===== src/rtl/mdr_pkg.sv =====
// rtl/mdr_pkg.sv - shared types and widths for the MDR subsystem
// Exports: DW, DW_DBL, N_REQ, mdr_op_t, mdr_arb_state_t.
package mdr_pkg;

  localparam int DW     = 16;
  localparam int DW_DBL = 2*DW-1;
  localparam int N_REQ  = 4;

  typedef enum logic [1:0] {
    OP_MUL  = 2'b00,
    OP_DIV  = 2'b01,
    OP_SQRT = 2'b10,
    OP_RSV  = 2'b11
  } mdr_op_t;

  typedef enum logic [2:0] {
    ARB_IDLE    = 3'd0,
    ARB_LOAD    = 3'd1,
    ARB_WAIT    = 3'd2,
    ARB_DELIVER = 3'd3,
    ARB_ABORT   = 3'd4
  } mdr_arb_state_t;

endpackage


===== src/rtl/mdr_arbiter_rr_pick4.sv =====
// rtl/mdr_arbiter_rr_pick4.sv - combinational 4-way round-robin picker
// Ports: req[3:0] requests, ptr[1:0] search start,
//        idx[1:0] first asserted index at or after ptr (mod 4), any = some req high.
module rr_pick4 (
  input  logic [3:0] req,
  input  logic [1:0] ptr,
  output logic [1:0] idx,
  output logic       any
);

  logic [1:0] cand;

  always_comb begin
    idx  = 2'd0;
    any  = 1'b0;
    cand = 2'd0;
    // Walk upward from ptr; the 2-bit add wraps naturally mod 4.
    for (int k = 0; k < 4; k++) begin
      cand = ptr + 2'(k);
      if (!any && req[cand]) begin
        idx = cand;
        any = 1'b1;
      end
    end
  end

endmodule


===== src/rtl/mdr_arbiter.sv =====
// rtl/mdr_arbiter.sv - round-robin scheduler for the shared MDR datapath
// Ports: clk, rst (async active-low); req/req_op/req_a/req_b from four requesters;
//        grant/ack/err back to requesters; dp_start/dp_op/dp_a/dp_b/dp_done/dp_result
//        to the shared core; demux_sel/demux_data to the result demux; busy.
module mdr_arbiter
  import mdr_pkg::*;
#(
  parameter int TIMEOUT = 64
) (
  input  logic                   clk,
  input  logic                   rst,
  input  logic [N_REQ-1:0]       req,
  input  logic [N_REQ-1:0][1:0]  req_op,
  input  logic [N_REQ-1:0][DW-1:0] req_a,
  input  logic [N_REQ-1:0][DW-1:0] req_b,
  output logic [N_REQ-1:0]       grant,
  output logic [N_REQ-1:0]       ack,
  output logic                   err,
  output logic                   dp_start,
  output logic [1:0]             dp_op,
  output logic [DW-1:0]          dp_a,
  output logic [DW-1:0]          dp_b,
  input  logic                   dp_done,
  input  logic [DW_DBL:0]        dp_result,
  output logic [1:0]             demux_sel,
  output logic [DW_DBL:0]        demux_data,
  output logic                   busy
);

  localparam logic [2:0] S_IDLE    = ARB_IDLE;
  localparam logic [2:0] S_LOAD    = ARB_LOAD;
  localparam logic [2:0] S_WAIT    = ARB_WAIT;
  localparam logic [2:0] S_DELIVER = ARB_DELIVER;
  localparam logic [2:0] S_ABORT   = ARB_ABORT;

  // Last WAIT count before giving up; WAIT therefore lasts TIMEOUT cycles.
  localparam logic [7:0] CNT_LAST = 8'(TIMEOUT - 1);

  logic [2:0]      state_q, state_d;
  logic [1:0]      idx_q, idx_d;
  logic [1:0]      op_q, op_d;
  logic [DW-1:0]   a_q, a_d;
  logic [DW-1:0]   b_q, b_d;
  logic [DW_DBL:0] res_q, res_d;
  logic [7:0]      cnt_q, cnt_d;
  logic [1:0]      rr_ptr_q, rr_ptr_d;

  logic [1:0]      pick_idx;
  logic            pick_any;

  rr_pick4 u_pick (
    .req (req),
    .ptr (rr_ptr_q),
    .idx (pick_idx),
    .any (pick_any)
  );

  always_comb begin
    state_d  = state_q;
    idx_d    = idx_q;
    op_d     = op_q;
    a_d      = a_q;
    b_d      = b_q;
    res_d    = res_q;
    cnt_d    = cnt_q;
    rr_ptr_d = rr_ptr_q;
    case (state_q)
      S_IDLE: begin
        if (pick_any) begin
          idx_d   = pick_idx;
          op_d    = req_op[pick_idx];
          a_d     = req_a[pick_idx];
          b_d     = req_b[pick_idx];
          // Reserved opcode never reaches the datapath.
          state_d = (req_op[pick_idx] == OP_RSV) ? S_ABORT : S_LOAD;
        end
      end
      S_LOAD: begin
        cnt_d   = 8'd0;
        state_d = S_WAIT;
      end
      S_WAIT: begin
        cnt_d = cnt_q + 8'd1;
        // Completion takes priority over a coincident timeout.
        if (dp_done) begin
          res_d   = dp_result;
          state_d = S_DELIVER;
        end else if (cnt_q == CNT_LAST) begin
          state_d = S_ABORT;
        end
      end
      S_DELIVER, S_ABORT: begin
        rr_ptr_d = idx_q + 2'd1;
        state_d  = S_IDLE;
      end
      default: state_d = S_IDLE;
    endcase
  end

  always_ff @(posedge clk or negedge rst) begin
    if (!rst) begin
      state_q  <= S_IDLE;
      idx_q    <= 2'd0;
      op_q     <= 2'd0;
      a_q      <= '0;
      b_q      <= '0;
      res_q    <= '0;
      cnt_q    <= 8'd0;
      rr_ptr_q <= 2'd0;
    end else begin
      state_q  <= state_d;
      idx_q    <= idx_d;
      op_q     <= op_d;
      a_q      <= a_d;
      b_q      <= b_d;
      res_q    <= res_d;
      cnt_q    <= cnt_d;
      rr_ptr_q <= rr_ptr_d;
    end
  end

  // Outputs are decoded from registered state only.
  logic       in_grant;
  logic       in_resp;
  logic [3:0] idx_onehot;

  always_comb begin
    in_grant   = (state_q == S_LOAD) || (state_q == S_WAIT) ||
                 (state_q == S_DELIVER) || (state_q == S_ABORT);
    in_resp    = (state_q == S_DELIVER) || (state_q == S_ABORT);
    idx_onehot = 4'd1 << idx_q;
    grant      = in_grant ? idx_onehot : 4'd0;
    ack        = in_resp ? idx_onehot : 4'd0;
    err        = (state_q == S_ABORT);
    dp_start   = (state_q == S_LOAD);
    dp_op      = op_q;
    dp_a       = a_q;
    dp_b       = b_q;
    demux_sel  = in_resp ? idx_q : 2'd0;
    demux_data = (state_q == S_DELIVER) ? res_q : '0;
    busy       = (state_q != S_IDLE);
  end

endmodule


===== config.mk =====
export PLATFORM = asap7
export DESIGN_NAME = mdr_arbiter
export DESIGN_NICKNAME = d
export VERILOG_FILES = /design/src/rtl/mdr_pkg.sv /design/src/rtl/mdr_arbiter_rr_pick4.sv /design/src/rtl/mdr_arbiter.sv
export SDC_FILE = /design/constraint.sdc
export NUM_CORES = 1
export LEC_CHECK = 0
export ABC_AREA = 1
export BUFFER_PORTS_ARGS = -buffer_cell BUFx2_ASAP7_75t_R
export CAP_MARGIN = 25
export CORE_MARGIN = 2
export CORE_UTILIZATION = 52
export CORNER = BC
export CTS_BUF_LIST = BUFx8_ASAP7_75t_R
export DETAILED_ROUTE_END_ITERATION = 8
export HOLD_SLACK_MARGIN = 6.0
export PLACE_DENSITY = 0.81
export SYNTH_ARGS = -nofsm -noshare
export SYNTH_HDL_FRONTEND = slang
export SYNTH_SLANG_ARGS = --single-unit
export TNS_END_PERCENT = 50

===== constraint.sdc =====
# times in ps, capacitances in fF
create_clock -name clk -period 340 [get_ports clk]
set_clock_uncertainty 20 [all_clocks]
set_input_delay 17 -clock clk [delete_from_list [all_inputs] [get_ports clk]]
set_output_delay 17 -clock clk [all_outputs]
set_load 1 [all_outputs]

# Word level (Yosys, flattened, before mapping)
# Index checks and enable logic that the tools add are counted.
totals:
  reg_bits: 81
  inputBits: 175
  output_inout_bits: 79
  elab_cells: 76
classes:
  n_addsub: 5
  n_lt_le_gt_ge: 5
  eq_ne: 8
  shifts: 1
  n_mux: 32
  reduce_logical: 17
ops:
  columns: ["op", "count"]
  rows:
  - ["16-bit binary-select mux with 2-bit select", 2]
  - ["16-bit 2-to-1 mux", 2]
  - ["32-bit 2-to-1 mux", 1]
  - ["8-bit case mux with 2 select lines", 1]
  - ["2-bit by 3-bit less-than comparator with 1-bit output (second input constant)", 5]
  - ["2-bit 2-to-1 mux", 6]
  - ["3-bit 2-to-1 mux", 4]
  - ["3-bit case mux with 3 select lines", 1]
  - ["8-bit by 1-bit adder with 8-bit output (second input constant)", 1]
  - ["1-bit binary-select mux with 2-bit select", 4]
  - ["8-bit by 6-bit == test with 1-bit output (second input constant)", 1]
  - ["1-bit 2-to-1 mux", 8]
  - ["4-bit 2-to-1 mux", 2]
  - ["3-bit by 2-bit == test with 1-bit output (second input constant)", 2]
  - ["2-bit AND reduction", 3]
  - ["2-bit by 1-bit adder with 2-bit output (second input constant)", 2]
  - ["2-bit adder (second input constant)", 2]
  - ["2-bit binary-select mux with 2-bit select", 1]
  - ["1-bit logical OR", 4]
  - ["1-bit by 2-bit << shifter with 4-bit output (first input constant)", 1]
  - ["3-bit by 1-bit == test with 1-bit output (second input constant)", 1]
  - ["3-bit == test (second input constant)", 1]
  - ["1-bit logical AND", 3]
  - ["1-bit logical NOT", 3]
  - ["other kinds (7)", 7]

# Logic depth before layout (Yosys ltp)
# Gate-level depths: netlist (run 1).
depth:
  depth_word: 18
  depth_mapped: 14
  mapped_depth_nobuf: 13

# Modules after synthesis
# A second synthesis (run 1) with hierarchy kept.
hier_totals:
  cells_unflattened: 644
  hier_area_um2: 83.223
modules_own_cells:
  columns: ["mod", "instances", "cells_per_inst", "area_per_inst_um2", "seq_area_each_um2"]
  rows:
  - ["mdr_arbiter", 1, 599, 78.222, 30.705]
  - ["rr_pick4", 1, 45, 5.001, 0.000]

# Least setup slack after synthesis (run 1)
# No wires, ideal clock.
synth_timing:
  path_kind: "reg2reg"
  start: "register rr_ptr_q[0]"
  end: "register a_q[0], in the netlist dp_a[0]"
  setup_ps: 15.1
  arrival_time_ps: 254.2
  required_time_ps: 304.9
  path_slack_ps: 50.7
  path_stages_with_launch: 11
  n_path_buf: 3
  synth_period_minus_slack_ps: 289.3
  path_cell_list: "DFFASRHQNx1 -> BUFx6f -> XNOR2x2 -> NOR2x1 -> OAI21x1 -> NAND2x2 -> OAI21x1 -> BUFx4f -> BUFx2 -> OA211x2 -> OAI21x1"
synth_between:
  elab_chain_cells: 14
  elab_cells_between_ends: 28
  cone_classes: "3 x add/sub; 18 x mux; 7 x reduce/logical"
synth_lines:
  columns: ["element", "line", "text"]
  rows:
  - ["from (decl)", "mdr_arbiter.sv:46", "logic [1:0] rr_ptr_q, rr_ptr_d;"]
  - ["from (signal assigned)", "mdr_arbiter.sv:118", "rr_ptr_q <= rr_ptr_d;"]
  - ["parallel branches: the longest is 14 deep, another holds 2-bit by 1-bit adder with 2-bit output", null, null]
  - ["to (signal assigned)", "mdr_arbiter.sv:105", "a_q <= '0;"]
  - ["to (signal assigned)", "mdr_arbiter.sv:114", "a_q <= a_d;"]
  - ["to (decl)", "mdr_arbiter.sv:42", "logic [DW-1:0] a_q, a_d;"]
# Several ways; the timed one is not identified. The select of a mux whose other input is x is not followed.
# A chain may end at the register's enable or synchronous reset.

# Worst setup path in the final report (run 1)
layout_timing:
  start: "register rr_ptr_q[0]"
  end: "register b_q[13], in the netlist dp_b[13]"
layout_between:
  elab_chain_cells: 14
  elab_cells_between_ends: 28
  cone_classes: "3 x add/sub; 18 x mux; 7 x reduce/logical"
layout_lines:
  columns: ["element", "line", "text"]
  rows:
  - ["parallel branches: the longest is 14 deep, another holds 2-bit by 1-bit adder with 2-bit output", null, null]
  - ["to (signal assigned)", "mdr_arbiter.sv:106", "b_q <= '0;"]
  - ["to (signal assigned)", "mdr_arbiter.sv:115", "b_q <= b_d;"]
  - ["to (decl)", "mdr_arbiter.sv:43", "logic [DW-1:0] b_q, b_d;"]
# Several ways; the timed one is not identified. The select of a mux whose other input is x is not followed.

==> results_dict.tcl, run 1 <==
set metrics [dict create \
    worst_slew_pin_slew_ps 128.8 \
    final_common_cell "BUFx2" \
    final_cell_mix "BUFx2 (550), INVx1 (126), AO21x1 (107)" \
    syn_area_sq_um 84.17 \
    firstDrtPassIters 4 \
    synthCells 708 \
    yosys.area_share.adder_pct 0 \
    async_flop_share_pct 100.0 \
    max-slew-margin-rel_pct 59.76 \
    fin_setup_tns_ps 0 \
    fp.dieH_um 16.72 \
    reg2reg_from "rr_ptr_q[0]" \
    swShare_pct 45.78 \
    min_period_ps 338.1 \
    power.internal_mw 2.172 \
    pwr_density_cell_mw_per_mm2 30310 \
    r2r_end "dp_b[13]" \
    cts_made_buffers 9 \
    p_comb_share_pct 75.4 \
    grt_max_degree 52 \
    startpoint_type "flop" \
    drv_slew 0 \
    htree_num_levels 3 \
    overflow 0 \
    critPathArrivalTime_ps 346 \
    maxCapViolations 0 \
    clkPwrFrac_pct 7.1 \
    setup_viol 0 \
    ir_worst_vdd_v 0.01146 \
    status "finished clean" \
    ys_seq_elements 81 \
    pwr-share-seq_pct 17.4 \
    cts_buffer_depth 2 \
    finalCritPeriodShare_pct 99.46 \
    layout.cells.non_filler 1429 \
    synthDistinctLibCells 28 \
    hp-class "input port to asynchronous set/reset pin" \
    vias_per_cell 6.568 \
    dp_cells 1107 \
    final_util_pct 84.24 \
    die-area_sq_um 279.6 \
    first_iter_violations 252 \
    clkTransAtPathRegs_ps 13 \
    synthXorXnorAreaFrac_pct 0.7622 \
    clock_latency_ps 42 \
    ys.flop_type "DFFASRHQNx1" \
    dr_total_vias 9385 \
    crit_type "flop to flop" \
    pin_count 254 \
    r2r_setup_slack_ps 2 \
    fmax_mhz 2957 \
    worstPathMaxFanout 31 \
    wl_per_cell_um 2.197 \
    hold_violations 0 \
    avgSynthCellArea_sq_um 0.1189 \
    antennaDiodeCount 0 \
    leakage_nw 69.60 \
    worst_setup_path_end_kind "flop" \
    cts_root_buffer "BUFx8" \
    cts_sinks 81 \
    post-place-ws_ps 29.57 \
    cp.required_ps 348 \
    coreArea_sq_um 156.9 \
    num_rows 46 \
    synth-compound-area-share_pct 29.62 \
    grt_pass1_wl_mm 4.211 \
    hpwl_mm 1.867 \
    final_nets 1507 \
    wl_mm 3.139 \
    drc_errors 0 \
    area_delta_synth_final_pct 57.08 \
    grt_pass1_vias 8300 \
    grtUsageTotal_pct 11.53 \
    place.gp.congestion 0.6070 \
    switching_power_mw 1.834 \
    initial_core_util_pct 53.63 \
    synth.yosys.seq_area_share_pct 36.48 \
    io_buffers 253 \
    setup_ws_ps 1.850 \
    drive_above_1_share_pct 52.73 \
    yosys_warnings 1 \
    fin_hold_ws_ps 0.3153 \
    yosys.area_share.simple_pct 21.95 \
    r2r_cells 13 \
    die_width_um 16.72 \
    synth_comb_area_leader "compound AO/OA/AOI/OAI gates" \
    drtAntennaViolNets 0 \
    cts_tree "built" \
]
==> cell usage after synthesis, drive strengths merged, types with 2 or more instances <==
cell | count | share of area, %
INV | 129 | 6.7
OAI22 | 8 | 1.4
AND2 | 76 | 7.9
AO22 | 2 | 0.31
DFFASRHQN | 81 | 36
OA211 | 24 | 3.3
AO32 | 3 | 0.42
XOR2 | 3 | 0.57
AND3 | 44 | 4.6
AOI21 | 21 | 2.9
NOR2 | 39 | 4.1
OAI21 | 72 | 10
NAND2 | 45 | 4.7
AO21 | 107 | 11
BUF | 47 | 4.4
==> repair_timing <==
action                                 in CTS  in global routing
hold buffers                              228                 69
endpoints found under the hold margin     103                 36
resized for setup                           0                  4
setup buffers                               0                  9
setup endpoints to repair                   0                 29
==> metal layers <==
layer / vias up / GRT usage [%] / wire length, um / part of all wire, %
M1: 3446 / - / - / -
M2: 4831 / 21.64 / 896 / 29
M3: 941 / 22.15 / 1526 / 49
M4: 163 / 7.576 / 513 / 16
M5: 2 / 5.486 / 195 / 6.2
M6: 2 / 0 / 2 / 0.064
M7: - / 0 / 5 / 0.16
==> worst max path at each step <==
stage	slack, ps	from	endpoint
after floorplan	51	rr_ptr_q[0]	dp_a[0]
after global placement	34	rr_ptr_q[0]	dp_b[13]
after detailed placement	30	rr_ptr_q[0]	dp_b[10]
after CTS	3	rr_ptr_q[0]	dp_a[1]
after global routing	-4	rr_ptr_q[0]	dp_b[13]
final	2	rr_ptr_q[0]	dp_b[13]
==> flip-flops by register name (all words and copies together), names as in the netlist <==
signal and count:
idx_q 2, cnt_q 8, res_q 32, state_q 3
dp_b 16, dp_op 2, rr_ptr_q 2, dp_a 16
==> power groups by stage <==
stage	clock, mW	combinational [mW]	sequential, mW
after floorplan	0	2.08	0.682
after global placement	0	2.40	0.697
after detailed placement	0	2.41	0.700
after CTS	0.286	2.79	0.693
after global routing	0.297	3.11	0.705
final	0.286	3.02	0.698
==> layout make-up <==
cell class | instances | area [sq um]
tie cells | 81 | 3.543
multi-input cells | 450 | 44.05
inverters | 129 | 5.701
well taps | 92 | 2.683
clock inverters | 6 | 0.5103
clock buffers | 10 | 1.750
flip-flops and latches | 81 | 30.71
fillers | 584 | 24.73
repair buffers | 580 | 43.27
==> stage by stage <==
step	instance area, sq um	power, mW
after CTS	126.3	3.765
after global placement	107.4	3.094
after global routing	132.2	4.117
after floorplan	87.67	2.759
after detailed placement	107.4	3.114
final	132.2	4.007
==> kinds of logic after synthesis <==
kind of cell,count (synthesis)
flops,81
other cells,1
compound gates,238
buf+inv,176
simple gates,208
xor+xnor,4
==> critical path, stage by stage (launching register included) <==
cell and delay [ps]:
DFFASRHQNx1 55, INVx2 21, NOR2x1 17, NOR2x1 22, NAND2x1 16, NAND2x1 17, NOR2x1 13, OAI21x1 22
BUFx4f 31, NAND2x1 9, OA211x2 28, BUFx2 15, OAI21x1 10, BUFx2 15
No activity file was read; power rests on OpenSTA's default activity.
==> run 2, diff against run 1 <==
--- a/config.mk
+++ b/config.mk
@@ -15,6 +15,7 @@
 export DETAILED_ROUTE_END_ITERATION = 8
 export HOLD_SLACK_MARGIN = 6.0
 export PLACE_DENSITY = 0.81
+export REMOVE_ABC_BUFFERS = 1
 export SYNTH_ARGS = -nofsm -noshare
 export SYNTH_HDL_FRONTEND = slang
 export SYNTH_SLANG_ARGS = --single-unit
==> constraint.sdc (replaced) <==
# times in ps, capacitances in fF
create_clock -name clk -period 340 [get_ports clk]
set_clock_uncertainty 20 [all_clocks]
set_input_delay 17 -clock clk [delete_from_list [all_inputs] [get_ports clk]]
set_output_delay 17 -clock clk [all_outputs]
set_load 5 [all_outputs]
==> results_dict.tcl, run 2 (synthesis gave the netlist of run 1 again) <==
set metrics [dict create \
    layout.cells.non_filler 1480 \
    pin_count 254 \
    leakage_nw 71.52 \
    fmax_mhz 2832 \
    slowest_stage "DFFASRHQNx1" \
    final_common_cell "BUFx2" \
    pwr_density_cell_mw_per_mm2 30850 \
    grt_pass1_vias 8179 \
    final_util_pct 86.33 \
    dr_wl_m4_um 649 \
    grt_max_degree 79 \
    grtUsageTotal_pct 11.39 \
    placed_cell_area_sq_um 106.6 \
    dr_total_vias 9988 \
    coreArea_sq_um 156.9 \
    area_delta_synth_final_pct 60.97 \
    path_common_cell "OAI21x1" \
    slowest_delay_ps 51 \
    wl_mm 3.308 \
    critPathBufInv 4 \
    cts_buffer_depth 2 \
    min_path_cells 7 \
    status "complete, but fails checks" \
    ir_worst_vdd_v 0.01648 \
    num_rows 46 \
    grt_pass1_wl_mm 4.185 \
    die_width_um 16.72 \
    final_cell_mix "BUFx2 (615), INVx1 (127), AO21x1 (107)" \
    cts_tree "built" \
    post-place-ws_ps 10.90 \
    finalCritPeriodShare_pct 103.8 \
    min_period_ps 353.1 \
    critPathArrivalTime_ps 369 \
    drv_slew 0 \
    first_iter_violations 308 \
    regMostFlops "res_q" \
    setup_ws_ps -13.09 \
    setup_viol 19 \
    hpwl_mm 1.787 \
    vias_per_cell 6.749 \
    final_nets 1558 \
    largest_register_ffs 32 \
    hold_violations 0 \
    fillCellCount 545 \
    crit_type "flop to flop" \
    fp.dieH_um 16.72 \
    overflow 0 \
    drt-m2-wl_um 921 \
    drc_errors 0 \
    hp-class "input port to flop" \
    worst_setup_path_end_kind "flop" \
    startpoint_type "flop" \
    crit_chain "BUFx6f > NAND2x1 > INVx1 > NOR2x1 > NAND2x1 > OAI21x1 > NAND2x2 > OAI21x1 > BUFx10 > AND2x2 > AO21x1 > BUFx2 > OAI21x1 > OAI21x1" \
    dr_wl_m3_mm 1.561 \
    io_buffers 253 \
    dp_cells 1100 \
    drive_above_1_share_pct 54.39 \
    r2r_cells 14 \
    max-slew-margin-rel_pct 39.19 \
    r2r_end "dp_b[7]" \
    maxCapViolations 0 \
    whs_endpoint "state_q[0]" \
    cts_root_buffer "BUFx8" \
    worst_slew_pin_slew_ps 194.6 \
    cts_made_buffers 9 \
    drtAntennaViolNets 0 \
    final_area_sq_um 135.5 \
    reg2reg_from "rr_ptr_q[0]" \
    antennaDiodeCount 0 \
    clock_latency_ps 42 \
    violations "setup timing" \
    place.gp.congestion 0.5861 \
    initial_core_util_pct 53.63 \
    r2r_setup_slack_ps -13 \
    clkTransAtPathRegs_ps 14 \
    wl_per_cell_um 2.235 \
    firstDrtPassIters 4 \
    worstPathMaxFanout 78 \
    die-area_sq_um 279.6 \
    cts_sinks 81 \
    critPathTopFamily "simple AND/OR/NAND/NOR gates" \
    htree_num_levels 3 \
    fin_hold_ws_ps 6.217 \
    min_from "req_op[1]" \
    cp.required_ps 356 \
]
-- run 2: what timing repair did --
action                     in CTS  in global routing
gates resized for setup         0                  4
hold buffers                  225                137
hold endpoints to repair      110                 32
setup buffers                   0                  2
setup endpoints to repair       0                 30
-- run 2: cell type report --
type	instances	area (sq um)	area share (%)
Clock inverter	7	0.5540	0.4089
Multi-Input combinational cell	450	44.16	32.59
Tie cell	81	3.543	2.615
Clock buffer	9	1.575	1.162
Tap cell	92	2.683	1.980
Timing Repair Buffer	631	46.58	34.38
Inverter	129	5.686	4.197
Sequential cell	81	30.71	22.66
-- run 2: worst register-to-register path, stage by stage (launching register included) --
cell         delay [ps]
DFFASRHQNx1          51
BUFx6f               22
NAND2x1              15
INVx1                10
NOR2x1                9
NAND2x1              17
OAI21x1              18
NAND2x2              15
OAI21x1              17
BUFx10               27
AND2x2               76
AO21x1               17
BUFx2                15
OAI21x1              10
OAI21x1              10
-- run 2: routing by layer --
metal  vias to the layer above  global-route usage (%)  part of all wire, %
M7                           -                       0                0.060
M6                           2                       0                    0
M5                           4                   3.734                  5.2
M4                         190                   7.562                   20
M3                        1195                   22.41                   47
M2                        5049                   22.16                   28
M1                        3548                       -                    -
-- run 2: worst max-delay path by stage --
stage	start	end	slack, ps	cells past startpoint
6_report	rr_ptr_q[0]	dp_b[7]	-13	14
5_1_grt	rr_ptr_q[0]	dp_b[7]	-14	14
4_1_cts	rr_ptr_q[0]	dp_b[2]	4	12
3_5_place_dp	rr_ptr_q[0]	dp_b[6]	11	13
3_3_place_gp	rr_ptr_q[0]	dp_a[7]	13	13
2_1_floorplan	rr_ptr_q[0]	dp_a[0]	-198	11
-- run 2: metrics by stage --
stage / power (mW) / TNS, ps
floorplan: 2.845 / -7333
global route: 4.268 / -118.9
finish: 4.180 / -62.16
CTS: 3.783 / 0
global placement: 3.228 / 0
detailed placement: 3.243 / 0
-- run 2: report_power, final --
group	internal [mW]	leakage, nW	switching [mW]
combinational	1.44	60.6	1.76
sequential	0.593	9.15	0.108
clock	0.131	1.76	0.142
